`src/rtl/ifetch_pkg.sv`:
```
// Shared widths, reset PC default and the FIFO entry layout for the fetch stage.
package ifetch_pkg;
  localparam int RW     = 16;
  localparam int I_SIZE = 32;
  localparam logic [RW-1:0] RESET_PC_DFLT = 16'h0000;

  typedef struct packed {
    logic [I_SIZE-1:0] instr;
    logic [RW-1:0]     pc;
  } fetch_entry_t;
endpackage

```
`src/rtl/ifetch_fifo.sv`:
```
// Small synchronous FIFO of {instr, pc} entries feeding decode.
module ifetch_fifo
  import ifetch_pkg::*;
#(
  parameter int DEPTH = 4,
  localparam int PW = $clog2(DEPTH)
) (
  input  logic         i_clk,
  input  logic         i_rst,
  input  logic         i_push,
  input  logic         i_pop,
  input  logic         i_clear,
  input  fetch_entry_t i_data,
  output fetch_entry_t o_head,
  output logic         o_valid,
  output logic [PW:0]  o_count
);
  localparam logic [PW:0] FULL = (PW+1)'(DEPTH);

  fetch_entry_t  r_mem [DEPTH];
  logic [PW-1:0] r_rd;
  logic [PW-1:0] r_wr;
  logic [PW:0]   r_count;
  logic          w_push;
  logic          w_pop;

  // Clear wins over both push and pop.
  assign w_push = i_push & ~i_clear;
  assign w_pop  = i_pop & (r_count != '0) & ~i_clear;

  always_ff @(posedge i_clk or posedge i_rst) begin
    if (i_rst) begin
      r_rd    <= '0;
      r_wr    <= '0;
      r_count <= '0;
      for (int i = 0; i < DEPTH; i++) r_mem[i] <= '0;
    end else if (i_clear) begin
      r_rd    <= '0;
      r_wr    <= '0;
      r_count <= '0;
    end else begin
      if (w_push) begin
        r_mem[r_wr] <= i_data;
        r_wr        <= r_wr + 1'b1;
      end
      if (w_pop) r_rd <= r_rd + 1'b1;
      if (w_push & ~w_pop)      r_count <= r_count + 1'b1;
      else if (w_pop & ~w_push) r_count <= r_count - 1'b1;
    end
  end

  assign o_head  = r_mem[r_rd];
  assign o_valid = (r_count != '0);
  assign o_count = r_count;

  // Upstream credit accounting must never push into a full FIFO without a pop.
  assert property (@(posedge i_clk) disable iff (i_rst)
    w_push |-> ((r_count != FULL) || w_pop));
endmodule

```
`src/rtl/ifetch.sv`:
```
// Fetch stage: owns the fetch PC, keeps one icache lookup in flight, drops
// responses made stale by redirects and buffers fetched words for decode.
module ifetch
  import ifetch_pkg::*;
#(
  parameter int            DEPTH    = 4,
  parameter logic [RW-1:0] RESET_PC = RESET_PC_DFLT
) (
  input  logic              i_clk,
  input  logic              i_rst,
  output logic              mem_req,
  output logic              mem_ppl_submit,
  output logic [RW-1:0]     mem_addr,
  output logic              mem_cache_flush,
  input  logic              mem_ack,
  input  logic [I_SIZE-1:0] mem_data,
  output logic              o_valid,
  output logic [I_SIZE-1:0] o_instr,
  output logic [RW-1:0]     o_pc,
  input  logic              i_ready,
  input  logic              i_redirect,
  input  logic [RW-1:0]     i_redirect_pc,
  input  logic              i_cache_flush
);
  localparam int PW = $clog2(DEPTH);
  localparam logic [PW+1:0] LIVE_MAX = (PW+2)'(DEPTH);

  logic          r_req;
  logic [RW-1:0] r_fetch_pc;
  logic          r_out_pend;
  logic [RW-1:0] r_out_pc;
  logic          r_drop;
  logic          r_flush;

  logic          w_pop;
  logic          w_push;
  logic          w_submit;
  logic [PW:0]   w_count;
  logic [PW+1:0] w_live;
  fetch_entry_t  w_entry;
  fetch_entry_t  w_head;

  assign w_pop = o_valid & i_ready;

  // Entries that will occupy the FIFO: buffered plus a live in-flight lookup.
  assign w_live = {1'b0, w_count} + (PW+2)'(r_out_pend & ~r_drop) - (PW+2)'(w_pop);

  assign w_submit = r_req & ~i_redirect & (~r_out_pend | mem_ack) & (w_live < LIVE_MAX);
  assign w_push   = mem_ack & r_out_pend & ~r_drop & ~i_redirect;

  always_ff @(posedge i_clk or posedge i_rst) begin
    if (i_rst) begin
      r_req      <= 1'b0;
      r_fetch_pc <= RESET_PC;
      r_out_pend <= 1'b0;
      r_out_pc   <= RESET_PC;
      r_drop     <= 1'b0;
      r_flush    <= 1'b0;
    end else begin
      r_req   <= 1'b1;
      r_flush <= i_redirect & i_cache_flush;

      if (i_redirect)    r_fetch_pc <= i_redirect_pc;
      else if (w_submit) r_fetch_pc <= r_fetch_pc + 1'b1;

      if (w_submit) begin
        r_out_pend <= 1'b1;
        r_out_pc   <= r_fetch_pc;
      end else if (mem_ack) begin
        r_out_pend <= 1'b0;
      end

      // A response acked in the redirect cycle is simply not pushed.
      if (i_redirect & r_out_pend & ~mem_ack) r_drop <= 1'b1;
      else if (mem_ack)                       r_drop <= 1'b0;
    end
  end

  assign w_entry = '{instr: mem_data, pc: r_out_pc};

  ifetch_fifo #(.DEPTH(DEPTH)) u_fifo (
    .i_clk   (i_clk),
    .i_rst   (i_rst),
    .i_push  (w_push),
    .i_pop   (w_pop),
    .i_clear (i_redirect),
    .i_data  (w_entry),
    .o_head  (w_head),
    .o_valid (o_valid),
    .o_count (w_count)
  );

  assign mem_req         = r_req;
  assign mem_ppl_submit  = w_submit;
  assign mem_addr        = r_fetch_pc;
  assign mem_cache_flush = r_flush;
  assign o_instr         = w_head.instr;
  assign o_pc            = w_head.pc;
endmodule

```
`config.mk`:
```
export PLATFORM = asap7
export DESIGN_NAME = ifetch
export DESIGN_NICKNAME = d
export VERILOG_FILES = /design/src/rtl/ifetch_pkg.sv /design/src/rtl/ifetch_fifo.sv /design/src/rtl/ifetch.sv
export SDC_FILE = /design/constraint.sdc
export NUM_CORES = 1
export LEC_CHECK = 0
export BUFFER_PORTS_ARGS = -buffer_cell BUFx2_ASAP7_75t_R
export CORE_MARGIN = 1
export CORE_UTILIZATION = 39
export CORNER = TC
export DETAILED_ROUTE_END_ITERATION = 16
export SETUP_SLACK_MARGIN = 50.0
export SLEW_MARGIN = 10
export SYNTH_ARGS = -nofsm -noshare
export SYNTH_HDL_FRONTEND = slang
export SYNTH_SLANG_ARGS = --single-unit
```
`constraint.sdc`:
```
# times in ps, capacitances in fF
create_clock -name i_clk -period 745 [get_ports i_clk]
set_input_delay 149 -clock i_clk [delete_from_list [all_inputs] [get_ports i_clk]]
set_output_delay 149 -clock i_clk [all_outputs]
set_load 3 [all_outputs]
```
`asap7_excerpts/config.mk`:
```
# Some lines of asap7/config.mk
# A value set with ?= is a default, which the design's own settings replace.
export DONT_USE_CELLS          = *x1p*_ASAP7* *xp*_ASAP7*
export DONT_USE_CELLS          += SDF* ICG*
export IO_PLACER_H             ?= M4
export IO_PLACER_V             ?= M5
export PLACE_DENSITY ?= 0.60
export MIN_ROUTING_LAYER       ?= M2
export MIN_CLK_ROUTING_LAYER   ?= M4
export MAX_ROUTING_LAYER       ?= M7
```
`asap7_excerpts/tech.lef`:
```
# Some lines of asap7/lef/asap7_tech_1x_201209.lef
LAYER M2
  TYPE ROUTING ;
  DIRECTION HORIZONTAL ;
  WIDTH 0.018 ;
  PITCH 0.045 0.036 ;
END M2
LAYER M3
  TYPE ROUTING ;
  DIRECTION VERTICAL ;
  PITCH 0.036 ;
  WIDTH 0.018 ;
END M3
LAYER M4
  TYPE ROUTING ;
  DIRECTION HORIZONTAL ;
  PITCH 0.048 ;
  WIDTH 0.024 ;
END M4
LAYER M5
  TYPE ROUTING ;
  DIRECTION VERTICAL ;
  PITCH 0.048 ;
  WIDTH 0.024 ;
END M5
LAYER M6
  TYPE ROUTING ;
  DIRECTION HORIZONTAL ;
  PITCH 0.064 ;
  WIDTH 0.032 ;
END M6
LAYER M7
  TYPE ROUTING ;
  DIRECTION VERTICAL ;
  PITCH 0.064 ;
  WIDTH 0.032 ;
  TYPE ROUTING ;
  DIRECTION VERTICAL ;
END M7
# Some lines of asap7/lef/asap7sc7p5t_28_R_1x_220121a.lef
SITE asap7sc7p5t
  CLASS CORE ;
  SIZE 0.054 BY 0.270 ;
END asap7sc7p5t
```
`asap7_excerpts/setRC.tcl`:
```
# Some lines of asap7/setRC.tcl
# kohm/um and fF/um, for estimates until the routed wires are extracted.
set_layer_rc -layer M2 -resistance 4.62311E-02 -capacitance 1.84542E-01
set_layer_rc -layer M3 -resistance 3.63251E-02 -capacitance 1.53955E-01
set_layer_rc -layer M4 -resistance 2.03083E-02 -capacitance 1.89434E-01
set_layer_rc -layer M5 -resistance 1.93005E-02 -capacitance 1.71593E-01
set_layer_rc -layer M6 -resistance 1.18619E-02 -capacitance 1.76146E-01
set_layer_rc -layer M7 -resistance 1.25311E-02 -capacitance 1.47030E-01
set_wire_rc -signal -resistance 3.23151E-02 -capacitance 1.73323E-01
set_wire_rc -clock -resistance 5.13971E-02 -capacitance 1.44549E-01
```
`asap7_excerpts/cells.lib`:
```
/* An excerpt, not the whole library; the values are those that the flow read. Cells: for some kinds
   of gate, the type with the most instances after synthesis of the first run. It also covers part
   of the worst setup path after synthesis of the first run. Delay tables are given for some arcs of
   that path, cut to the rows and columns near its slews and loads. All files have the units and
   conditions of the first. Everything else is left out. */
/* asap7/lib/NLDM/asap7sc7p5t_INVBUF_RVT_TT_nldm_220122.lib.gz */
library (asap7sc7p5t_INVBUF_RVT_TT_nldm_211120) {
  delay_model : table_lookup;
  capacitive_load_unit (1,ff);
  leakage_power_unit : "1pW";
  time_unit : "1ps";
  voltage_unit : "1V";
  nom_temperature : 25;
  nom_voltage : 0.7;
  operating_conditions (PVT_0P7V_25C) {
    process : 1;
    temperature : 25;
    voltage : 0.7;
  }
  lu_table_template (delay_template_7x7_x1) {
    variable_1 : input_net_transition;
    variable_2 : total_output_net_capacitance;
  }
  cell (BUFx3_ASAP7_75t_R) {
    area : 0.08748;
    pin (Y) {
      direction : output;
      function : "A";
      timing () {
        related_pin : "A";
        timing_sense : positive_unate;
        timing_type : combinational;
        cell_rise (delay_template_7x7_x1) {
          index_1 ("5, 10, 20");
          index_2 ("5.76, 11.52, 23.04");
          values ( \
            "21.9643, 29.8402, 45.2127", \
            "23.7218, 31.6066, 46.9681", \
            "26.961, 34.7612, 50.1283" \
          );
        }
      }
    }
    pin (A) {
      direction : input;
      capacitance : 0.62959;
      rise_capacitance : 0.62959;
      fall_capacitance : 0.629566;
    }
  }
  cell (INVx2_ASAP7_75t_R) {
    area : 0.05832;
    pin (Y) {
      direction : output;
      function : "!A";
      timing () {
        related_pin : "A";
        timing_sense : negative_unate;
        timing_type : combinational;
        cell_rise (delay_template_7x7_x1) {
          index_1 ("10, 20, 40");
          index_2 ("2.88, 5.76");
          values ( \
            "11.1874, 16.9408", \
            "14.8192, 20.7805", \
            "20.0835, 27.8112" \
          );
        }
      }
    }
    pin (A) {
      direction : input;
      capacitance : 1.19281;
      rise_capacitance : 1.19281;
      fall_capacitance : 1.19161;
    }
  }
}
/* asap7/lib/NLDM/asap7sc7p5t_OA_RVT_TT_nldm_211120.lib.gz */
library (asap7sc7p5t_OA_RVT_TT_nldm_211120) {
  cell (OA21x2_ASAP7_75t_R) {
    area : 0.10206;
    leakage_power () {
      value : 177.822;
    }
    pin (Y) {
      direction : output;
      function : "(A1 * B) + (A2 * B)";
    }
    pin (A1) {
      direction : input;
      capacitance : 0.554684;
      rise_capacitance : 0.547145;
      fall_capacitance : 0.554684;
    }
    pin (A2) {
      direction : input;
      capacitance : 0.584891;
      rise_capacitance : 0.583924;
      fall_capacitance : 0.584891;
    }
    pin (B) {
      direction : input;
      capacitance : 0.572654;
      rise_capacitance : 0.572654;
      fall_capacitance : 0.565111;
    }
  }
}
/* asap7/lib/NLDM/asap7sc7p5t_SEQ_RVT_TT_nldm_220123.lib */
library (asap7sc7p5t_SEQ_RVT_TT_nldm_220123) {
  cell (DFFASRHQNx1_ASAP7_75t_R) {
    area : 0.37908;
    leakage_power () {
      value : 288.555;
    }
    pin (QN) {
      direction : output;
      function : "IQN";
    }
    pin (CLK) {
      direction : input;
      capacitance : 0.462899;
      rise_capacitance : 0.462899;
      fall_capacitance : 0.461096;
    }
    pin (D) {
      direction : input;
      capacitance : 0.561679;
      rise_capacitance : 0.561679;
      fall_capacitance : 0.558755;
    }
    pin (RESETN) {
      direction : input;
      capacitance : 0.73979;
      rise_capacitance : 0.73979;
      fall_capacitance : 0.737324;
    }
    pin (SETN) {
      direction : input;
      capacitance : 1.07945;
      rise_capacitance : 1.07724;
      fall_capacitance : 1.07945;
    }
    ff (IQN,IQNN) {
      clear : "!SETN";
      clocked_on : "CLK";
      next_state : "!D";
      preset : "!RESETN";
    }
  }
}
/* asap7/lib/NLDM/asap7sc7p5t_SIMPLE_RVT_TT_nldm_211120.lib.gz */
library (asap7sc7p5t_SIMPLE_RVT_TT_nldm_211120) {
  lu_table_template (delay_template_7x7_x1) {
    variable_1 : input_net_transition;
    variable_2 : total_output_net_capacitance;
  }
  cell (NAND2x1_ASAP7_75t_R) {
    area : 0.08748;
    leakage_power () {
      value : 91.2355;
    }
    pin (Y) {
      direction : output;
      function : "(!A) + (!B)";
    }
    pin (A) {
      direction : input;
      capacitance : 0.990183;
      rise_capacitance : 0.990183;
      fall_capacitance : 0.953971;
    }
    pin (B) {
      direction : input;
      capacitance : 0.990331;
      rise_capacitance : 0.988843;
      fall_capacitance : 0.990331;
    }
  }
  cell (NOR2x1_ASAP7_75t_R) {
    area : 0.08748;
    pin (Y) {
      direction : output;
      function : "(!A * !B)";
      timing () {
        related_pin : "B";
        timing_sense : negative_unate;
        timing_type : combinational;
        cell_fall (delay_template_7x7_x1) {
          index_1 ("5, 10");
          index_2 ("0.72, 1.44");
          values ( \
            "7.43746, 9.9339", \
            "9.06089, 11.5417" \
          );
        }
      }
    }
    pin (A) {
      direction : input;
      capacitance : 1.00136;
      rise_capacitance : 0.963743;
      fall_capacitance : 1.00136;
    }
    pin (B) {
      direction : input;
      capacitance : 1.01718;
      rise_capacitance : 1.01718;
      fall_capacitance : 1.01471;
    }
  }
  cell (OR2x2_ASAP7_75t_R) {
    area : 0.08748;
    leakage_power () {
      value : 150.186;
    }
    pin (Y) {
      direction : output;
      function : "(A) + (B)";
    }
    pin (A) {
      direction : input;
      capacitance : 0.506717;
      rise_capacitance : 0.495458;
      fall_capacitance : 0.506717;
    }
    pin (B) {
      direction : input;
      capacitance : 0.520764;
      rise_capacitance : 0.520764;
      fall_capacitance : 0.519559;
    }
  }
  cell (OR4x1_ASAP7_75t_R) {
    area : 0.10206;
    pin (Y) {
      direction : output;
      function : "(A) + (B) + (C) + (D)";
      timing () {
        related_pin : "A";
        timing_sense : positive_unate;
        timing_type : combinational;
        cell_fall (delay_template_7x7_x1) {
          index_1 ("10, 20, 40");
          index_2 ("0.72, 1.44");
          values ( \
            "32.5444, 36.6141", \
            "34.8746, 38.9533", \
            "40.6072, 44.657" \
          );
        }
      }
    }
    pin (A) {
      direction : input;
      capacitance : 0.596175;
      rise_capacitance : 0.596175;
      fall_capacitance : 0.592498;
    }
    pin (B) {
      direction : input;
      capacitance : 0.551855;
      rise_capacitance : 0.541074;
      fall_capacitance : 0.551855;
    }
    pin (C) {
      direction : input;
      capacitance : 0.547777;
      rise_capacitance : 0.537029;
      fall_capacitance : 0.547777;
    }
    pin (D) {
      direction : input;
      capacitance : 0.567232;
      rise_capacitance : 0.554792;
      fall_capacitance : 0.567232;
    }
  }
}
```
* Cells and area after synthesis of the first run, for the excerpt's cell types
** Cells by type
- DFFASRHQNx1 :: number 235, area 89.084 sq um
- NAND2x1 :: number 165, area 14.434 sq um
- OA21x2 :: number 145, area 14.799 sq um
- OR2x2 :: number 84, area 7.348 sq um
- NOR2x1 :: number 18, area 1.575 sq um
- BUFx3 :: number 15, area 1.312 sq um
- OR4x1 :: number 8, area 0.816 sq um
- INVx2 :: number 1, area 0.058 sq um
- types not in the excerpt (22) :: number 528, area 48.099 sq um
- all cells :: number 1199, area 177.526 sq um

* Cell delays on the worst setup path before layout of the first run
Ideal clock, no wire load.
** Start of the path
- Path type :: in2out
- Input arrival :: 149.0 ps
** Arcs
- NOR2x1 :: arc B to Y, transitions rise to fall, slew at the input 0.0 ps, load capacitance 1.06 fF, arc delay 7.0 ps
- OR3x1 :: arc C to Y, transitions fall to fall, slew at the input 18.1 ps, load capacitance 0.59 fF, arc delay 30.1 ps
- OR4x1 :: arc A to Y, transitions fall to fall, slew at the input 11.3 ps, load capacitance 0.63 fF, arc delay 32.3 ps
- BUFx3 :: arc A to Y, transitions fall to fall, slew at the input 13.4 ps, load capacitance 4.50 fF, arc delay 23.9 ps
- INVx2 :: arc A to Y, transitions fall to rise, slew at the input 14.8 ps, load capacitance 2.92 fF, arc delay 13.0 ps
- BUFx3 :: arc A to Y, transitions rise to rise, slew at the input 16.1 ps, load capacitance 8.38 fF, arc delay 29.3 ps
** End of the path
- Data arrival time :: 284.7 ps
- Data required time :: 596.0 ps
- Setup slack :: 311.3 ps

==> results of run 1 <==
==> state kept, by name (all words and copies together) (netlist names) <==
register and cells:
mem_addr 16, mem_cache_flush 1, mem_req 1, r_drop 1, r_out_pc 16, r_out_pend 1, u_fifo.o_count 3, u_fifo.r_mem 192
u_fifo.r_rd 2, u_fifo.r_wr 2
==> worst max-delay path, stage by stage (launching register included) <==
cell,delay [ps]
DFFASRHQNx1,74
BUFx3,99
OR2x2,53
OAI21x1,11
AO21x1,26
BUFx2,26
==> routing by layer <==
layer	global-route usage (%)	share of wire, %
M6	0	0
M4	2.287	8.9
M5	1.141	2.1
M3	16.61	48
M2	21.19	41
M7	0	0
==> where the power goes <==
group	switching (uW)	internal, uW
sequential	67.0	431
combinational	265	241
clock	132	147
total	463	819
==> final cells by class <==
type	instances	share of cell area, %
Clock buffer	21	2.578
Sequential cell	235	44.12
Inverter	83	1.856
Tap cell	156	2.253
Tie cell	236	5.112
Timing Repair Buffer	137	5.292
Clock inverter	2	0.09386
Multi-Input combinational cell	794	38.70
==> cell families (layout without fill, tap and decap cells) <==
family | Yosys count | count (layout) | synth area share, %
and+or+nand+nor | 401 | 401 | 20.05
AOI/OAI and AO/OA | 388 | 388 | 23.52
DFF | 235 | 235 | 50.18
buffers and inverters | 169 | 243 | 5.774
xor gates and xnor gates | 5 | 5 | 0.4517
other | 1 | 236 | 0.02464
==> through the flow <==
| stage | setup WS, ps | power, uW |
|---|---|---|
| final | 204.6 | 1282 |
| after global routing | 184.9 | 1330 |
| after floorplan | 280.8 | 899.7 |
| after detailed placement | 242.6 | 1017 |
| after global placement | 251.4 | 1014 |
| after CTS | 203.7 | 1295 |
==> cell usage in the layout (no fill, tap or decap), drive strengths merged <==
cell	Yosys	routed
OAI21	50	50
OR3	21	21
AOI21	66	66
OR2	84	84
TIEHI	1	236
NOR2	18	18
OR4	8	8
BUF	86	158
AND4	7	7
INV	83	85
AO32	3	3
AO21	57	57
XNOR2	5	5
AOI22	4	4
NOR3	2	2
AO221	1	1
DFFASRHQN	235	235
AO22	9	9
AND3	18	18
OA21	145	145
AND5	2	2
OA211	53	53
NAND2	166	166
AND2	74	74
OR5	1	1
==> worst max path at each step <==
stage | endpoint | depth (start not counted) | from | slack [ps]
finish | o_instr[16] | 5 | u_fifo.r_rd[0] | 205
global placement | u_fifo.r_mem[20] | 6 | i_redirect | 251
CTS | o_instr[16] | 5 | u_fifo.r_rd[0] | 204
floorplan | mem_addr[0] | 1 | i_rst | 281
global route | o_instr[15] | 5 | u_fifo.r_rd[0] | 185
detailed placement | u_fifo.r_mem[30] | 6 | i_redirect | 243
==> flow_metrics.tcl, run 1 <==
set metrics [dict create \
    maxCapViolations 0 \
    cts_root_buf "BUFx8" \
    post_drt_wl_per_cell_um 2.281 \
    syn2layout_area_growth_pct 13.75 \
    drc 0 \
    post-route-util_pct 45.07 \
    cts_tree "built" \
    synthArstFlopShare_pct 100.0 \
    crit_arrival_ps 391 \
    critPathLaunchType "register" \
    grt_max_degree 97 \
    rows 78 \
    synth.distinct_cells 30 \
    ant_nets 0 \
    placed_cells 1641 \
    yosys-top-cells-count "235 x DFFASRHQNx1, 165 x NAND2x1, 145 x OA21x2" \
    wl_m3_um 1824 \
    grt_pass1_wl_um 5905 \
    status "complete, no violations" \
    instances_no_fill 1664 \
    drt_wl_total_um 3795 \
    finalCritPeriodShare_pct 72.54 \
    nets 1556 \
    clk_path_buf_depth 3 \
    final.min_clock_period_ps 540.4 \
    rsz0062_at_grt "no" \
    ioPinCount 122 \
    crit_fanout 72 \
    rrSetupSlack_ps 352 \
    yosysTopAreaCellShare_pct 50.18 \
    holdBufCountCts 0 \
    skew_ps 7.702 \
    fmax_ghz 1.850 \
    timing.rr.end "u_fifo.r_mem[126]" \
    ys_ff_latch 235 \
    worst_slew_pin_slew_ps 222.7 \
    slew_viol_final 0 \
    regArea_um2 89.08 \
    r2r-start "r_drop" \
    fillCellCount 2289 \
    first_global_vias 10747 \
    dieHeight_um 23.34 \
    post_cts_resized 0 \
    post-cts-setup-buffers 0 \
    finalSetupTns_ps 0 \
    relSlewSlack_pct 30.39 \
    die_w_um 23.34 \
    min_to "u_fifo.r_mem[96]" \
    netlist_area_um2 177.5 \
    antennaDiodeCount 0 \
    drive_gt1_share_pct 34.81 \
    place.detailed.hpwl_um 2302 \
    cellLeakagePower_uw 0.1559 \
    avgSynthCellArea_um2 0.1481 \
    synth_cells 1199 \
    m2Wirelength_um 1554 \
    numClockSinks 235 \
    irDropWorstVdd_v 0.003432 \
    grt_usage_pct 8.405 \
    core_area_um2 448.1 \
    synth_top_area_cell "DFFASRHQNx1" \
    multiInputGateArea_um2 78.15 \
    vias_per_cell 7.136 \
    hold-path-cell-count 1 \
    die_area_um2 544.5 \
    port_buffers 121 \
    start_util_pct 39.62 \
    drt_pass1_iterations 4 \
    hold_path_class "register to register" \
    gp_congestion 0.5371 \
    hold_violations 0 \
    finalSetupViolations 0 \
    p_per_area_nw_per_um2 6348 \
    ys_dominant_reg_cell "DFFASRHQNx1" \
    r2r_cells 6 \
    place_area_um2 196.5 \
    clk_pin_slew_worst_paths_ps 16 \
    m4_length_um 338 \
    insertion_delay_ps 83 \
    dr_total_vias 11875 \
    cts_buffers 15 \
    synth.most_common_cell "DFFASRHQNx1" \
    yosys-top-cells-area "DFFASRHQNx1 50%, OA21x2 8.3%, NAND2x1 8.1%" \
    ys_seq_area_share_pct 50.18 \
    min-delay-start "u_fifo.r_mem[96]" \
    drtIter0Drc 258 \
    criticalPathCategory "register to output pin" \
    fin_hold_ws_ps 55.68 \
    end_kind "output pin" \
    final_area_um2 201.9 \
    grt-ovfl-total 0 \
    yosysWarningCount 1 \
    htreeDepth 1 \
    cp.required_ps 596 \
]
No activity file was read; power rests on OpenSTA's default activity.
==> run 2, diff against run 1 <==
clock period = 500 ps   (was 745 ps; I/O delays follow)
==> run 2 against run 1 <==
Effect of this change: sequential cell count unchanged; global-route usage decreased by 0.13 points; sequential power increased by 48%; critical path depth unchanged; core utilization increased by 0.47 points; cell count increased by 0.96%; highest routed layer unchanged.
==> flow_metrics.tcl, run 2 (synthesis gave the netlist of run 1 again) <==
set metrics [dict create \
    vias_per_cell 7.055 \
    numClockSinks 235 \
    critPathLaunchType "register" \
    rsz0062_at_grt "no" \
    dr_total_vias 11853 \
    instances_no_fill 1680 \
    wl_m3_um 1790 \
    clk_pin_slew_worst_paths_ps 17 \
    final.min_clock_period_ps 430.8 \
    grt_max_degree 81 \
    rows 78 \
    fin_total_pwr_uw 1935 \
    fin_hold_ws_ps 30.98 \
    hold_path_class "primary input to register" \
    place_area_um2 197.6 \
    worst_slew_pin_slew_ps 204.8 \
    fmax_ghz 2.321 \
    fillCellCount 2368 \
    hold_violations 0 \
    final_common_cell "TIEHIx1" \
    core_area_um2 448.1 \
    r2r-start "r_out_pend" \
    cp.required_ps 400 \
    irDropWorstVdd_v 0.004832 \
    drive_gt1_share_pct 35.50 \
    maxCapViolations 0 \
    end_kind "output pin" \
    status "complete, no violations" \
    grt-ovfl-total 0 \
    die_area_um2 544.5 \
    rrSetupSlack_ps 137 \
    power_switching_uw 695.1 \
    grt_pass1_wl_um 5853 \
    relSlewSlack_pct 35.99 \
    slew_viol_final 0 \
    m2Wirelength_um 1563 \
    min_to "mem_addr[11]" \
    place.detailed.hpwl_um 2356 \
    insertion_delay_ps 86 \
    nets 1569 \
    regMostFlops "u_fifo.r_mem" \
    start_util_pct 39.62 \
    p_int_uw 1240 \
    timing.rr.end "u_fifo.r_mem[25]" \
    seq_power_share_pct 38.2 \
    htreeDepth 1 \
    dieHeight_um 23.34 \
    finalSetupTns_ps 0 \
    post_drt_wl_per_cell_um 2.214 \
    holdBufCountCts 0 \
    antennaDiodeCount 0 \
    drtIter0Drc 248 \
    sw_frac_of_total_pct 35.92 \
    cellLeakagePower_uw 0.1596 \
    skew_ps 10.46 \
    combPwrFrac_pct 39.1 \
    gp_congestion 0.5366 \
    top_layer "M5" \
    grt_usage_pct 8.270 \
    clk_path_buf_depth 3 \
    min-delay-start "i_redirect_pc[11]" \
    final_area_um2 204.0 \
    finalCritPeriodShare_pct 86.16 \
    ant_nets 0 \
    drc 0 \
    drt_pass1_iterations 4 \
    ioPinCount 122 \
    criticalPathCategory "register to output pin" \
    placed_cells 1653 \
    crit_arrival_ps 331 \
    hold-path-cell-count 3 \
    port_buffers 121 \
    layout_common_cells "236 x TIEHIx1, 235 x DFFASRHQNx1, 165 x NAND2x1" \
    finalSetupViolations 0 \
    drt_wl_total_um 3719 \
    crit_fanout 56 \
    m4_length_um 267 \
    p_per_area_nw_per_um2 9484 \
    r2r_cells 6 \
    syn2layout_area_growth_pct 14.94 \
    cts_buffers 15 \
    cts_root_buf "BUFx8" \
    largest_reg_flops 192 \
    first_global_vias 10878 \
    clockPowerShare_pct 22.7 \
    cts_tree "built" \
    die_w_um 23.34 \
]
-- run 2: changes by cell type in the layout (fill, tap and decap cells not counted) --
| cell | before | now |
|---|---|---|
| BUFx3 | 8 | 19 |
| BUFx8 | 3 | 7 |
| BUFx2 | 124 | 121 |
| INVx3 | 1 | 3 |
| BUFx6f | 8 | 9 |
| CKINVDCx5p33 | 0 | 1 |
| INVx4 | 1 | 0 |
| INVx8 | 0 | 1 |
-- run 2: metrics by stage --
step	utilization (%)	worst slack, ps
detailed placement	44.11	101.7
global route	45.54	58.87
CTS	45.51	54.09
global placement	44.11	102.3
floorplan	-	84.75
finish	45.54	69.19
-- run 2: worst max path at each step --
stage / startpoint / to / slack, ps / cells after the start
3_5_place_dp: mem_ack / u_fifo.r_mem[86] / 102 / 7
4_1_cts: u_fifo.r_rd[0] / o_instr[14] / 54 / 5
6_report: u_fifo.r_rd[0] / o_instr[7] / 69 / 5
3_3_place_gp: mem_ack / u_fifo.r_mem[83] / 102 / 7
5_1_grt: u_fifo.r_rd[0] / o_instr[10] / 59 / 6
2_1_floorplan: i_rst / mem_addr[0] / 85 / 1
-- run 2: routing by layer --
layer / global-route usage (%) / vias to the layer above
M7: 0 / -
M6: 0 / 0
M5: 1.358 / 0
M4: 1.841 / 68
M3: 16.58 / 485
M2: 20.74 / 6928
M1: - / 4372
-- run 2: what timing repair did --
action	4_1_cts	5_1_grt
gates resized for setup	2	0
endpoints found under the setup margin	12	28
setup buffers	0	1
cloned	0	0
-- run 2: layout make-up --
cell class / instances / area, um2 / share of cell area (%)
clock inverters: 5 / 0.7144 / 0.3501
clock buffers: 21 / 5.482 / 2.687
multi-input cells: 794 / 78.15 / 38.30
well taps: 156 / 4.549 / 2.229
repair buffers: 150 / 12.00 / 5.881
inverters: 83 / 3.747 / 1.836
flip-flops and latches: 235 / 89.08 / 43.66
tie cells: 236 / 10.32 / 5.059
-- run 2: power groups by stage --
stage	Clock, uW	Combinational, uW	Sequential [uW]
floorplan	0	598	742
global placement	0	755	754
CTS	447	762	743
finish	439	757	739
global route	461	800	748
detailed placement	0	759	754
-- run 2: worst max-delay path, stage by stage, from the launching register on --
cell	delay [ps]
DFFASRHQNx1	60
BUFx6f	26
BUFx6f	33
OA211x2	55
AO21x1	23
BUFx2	25
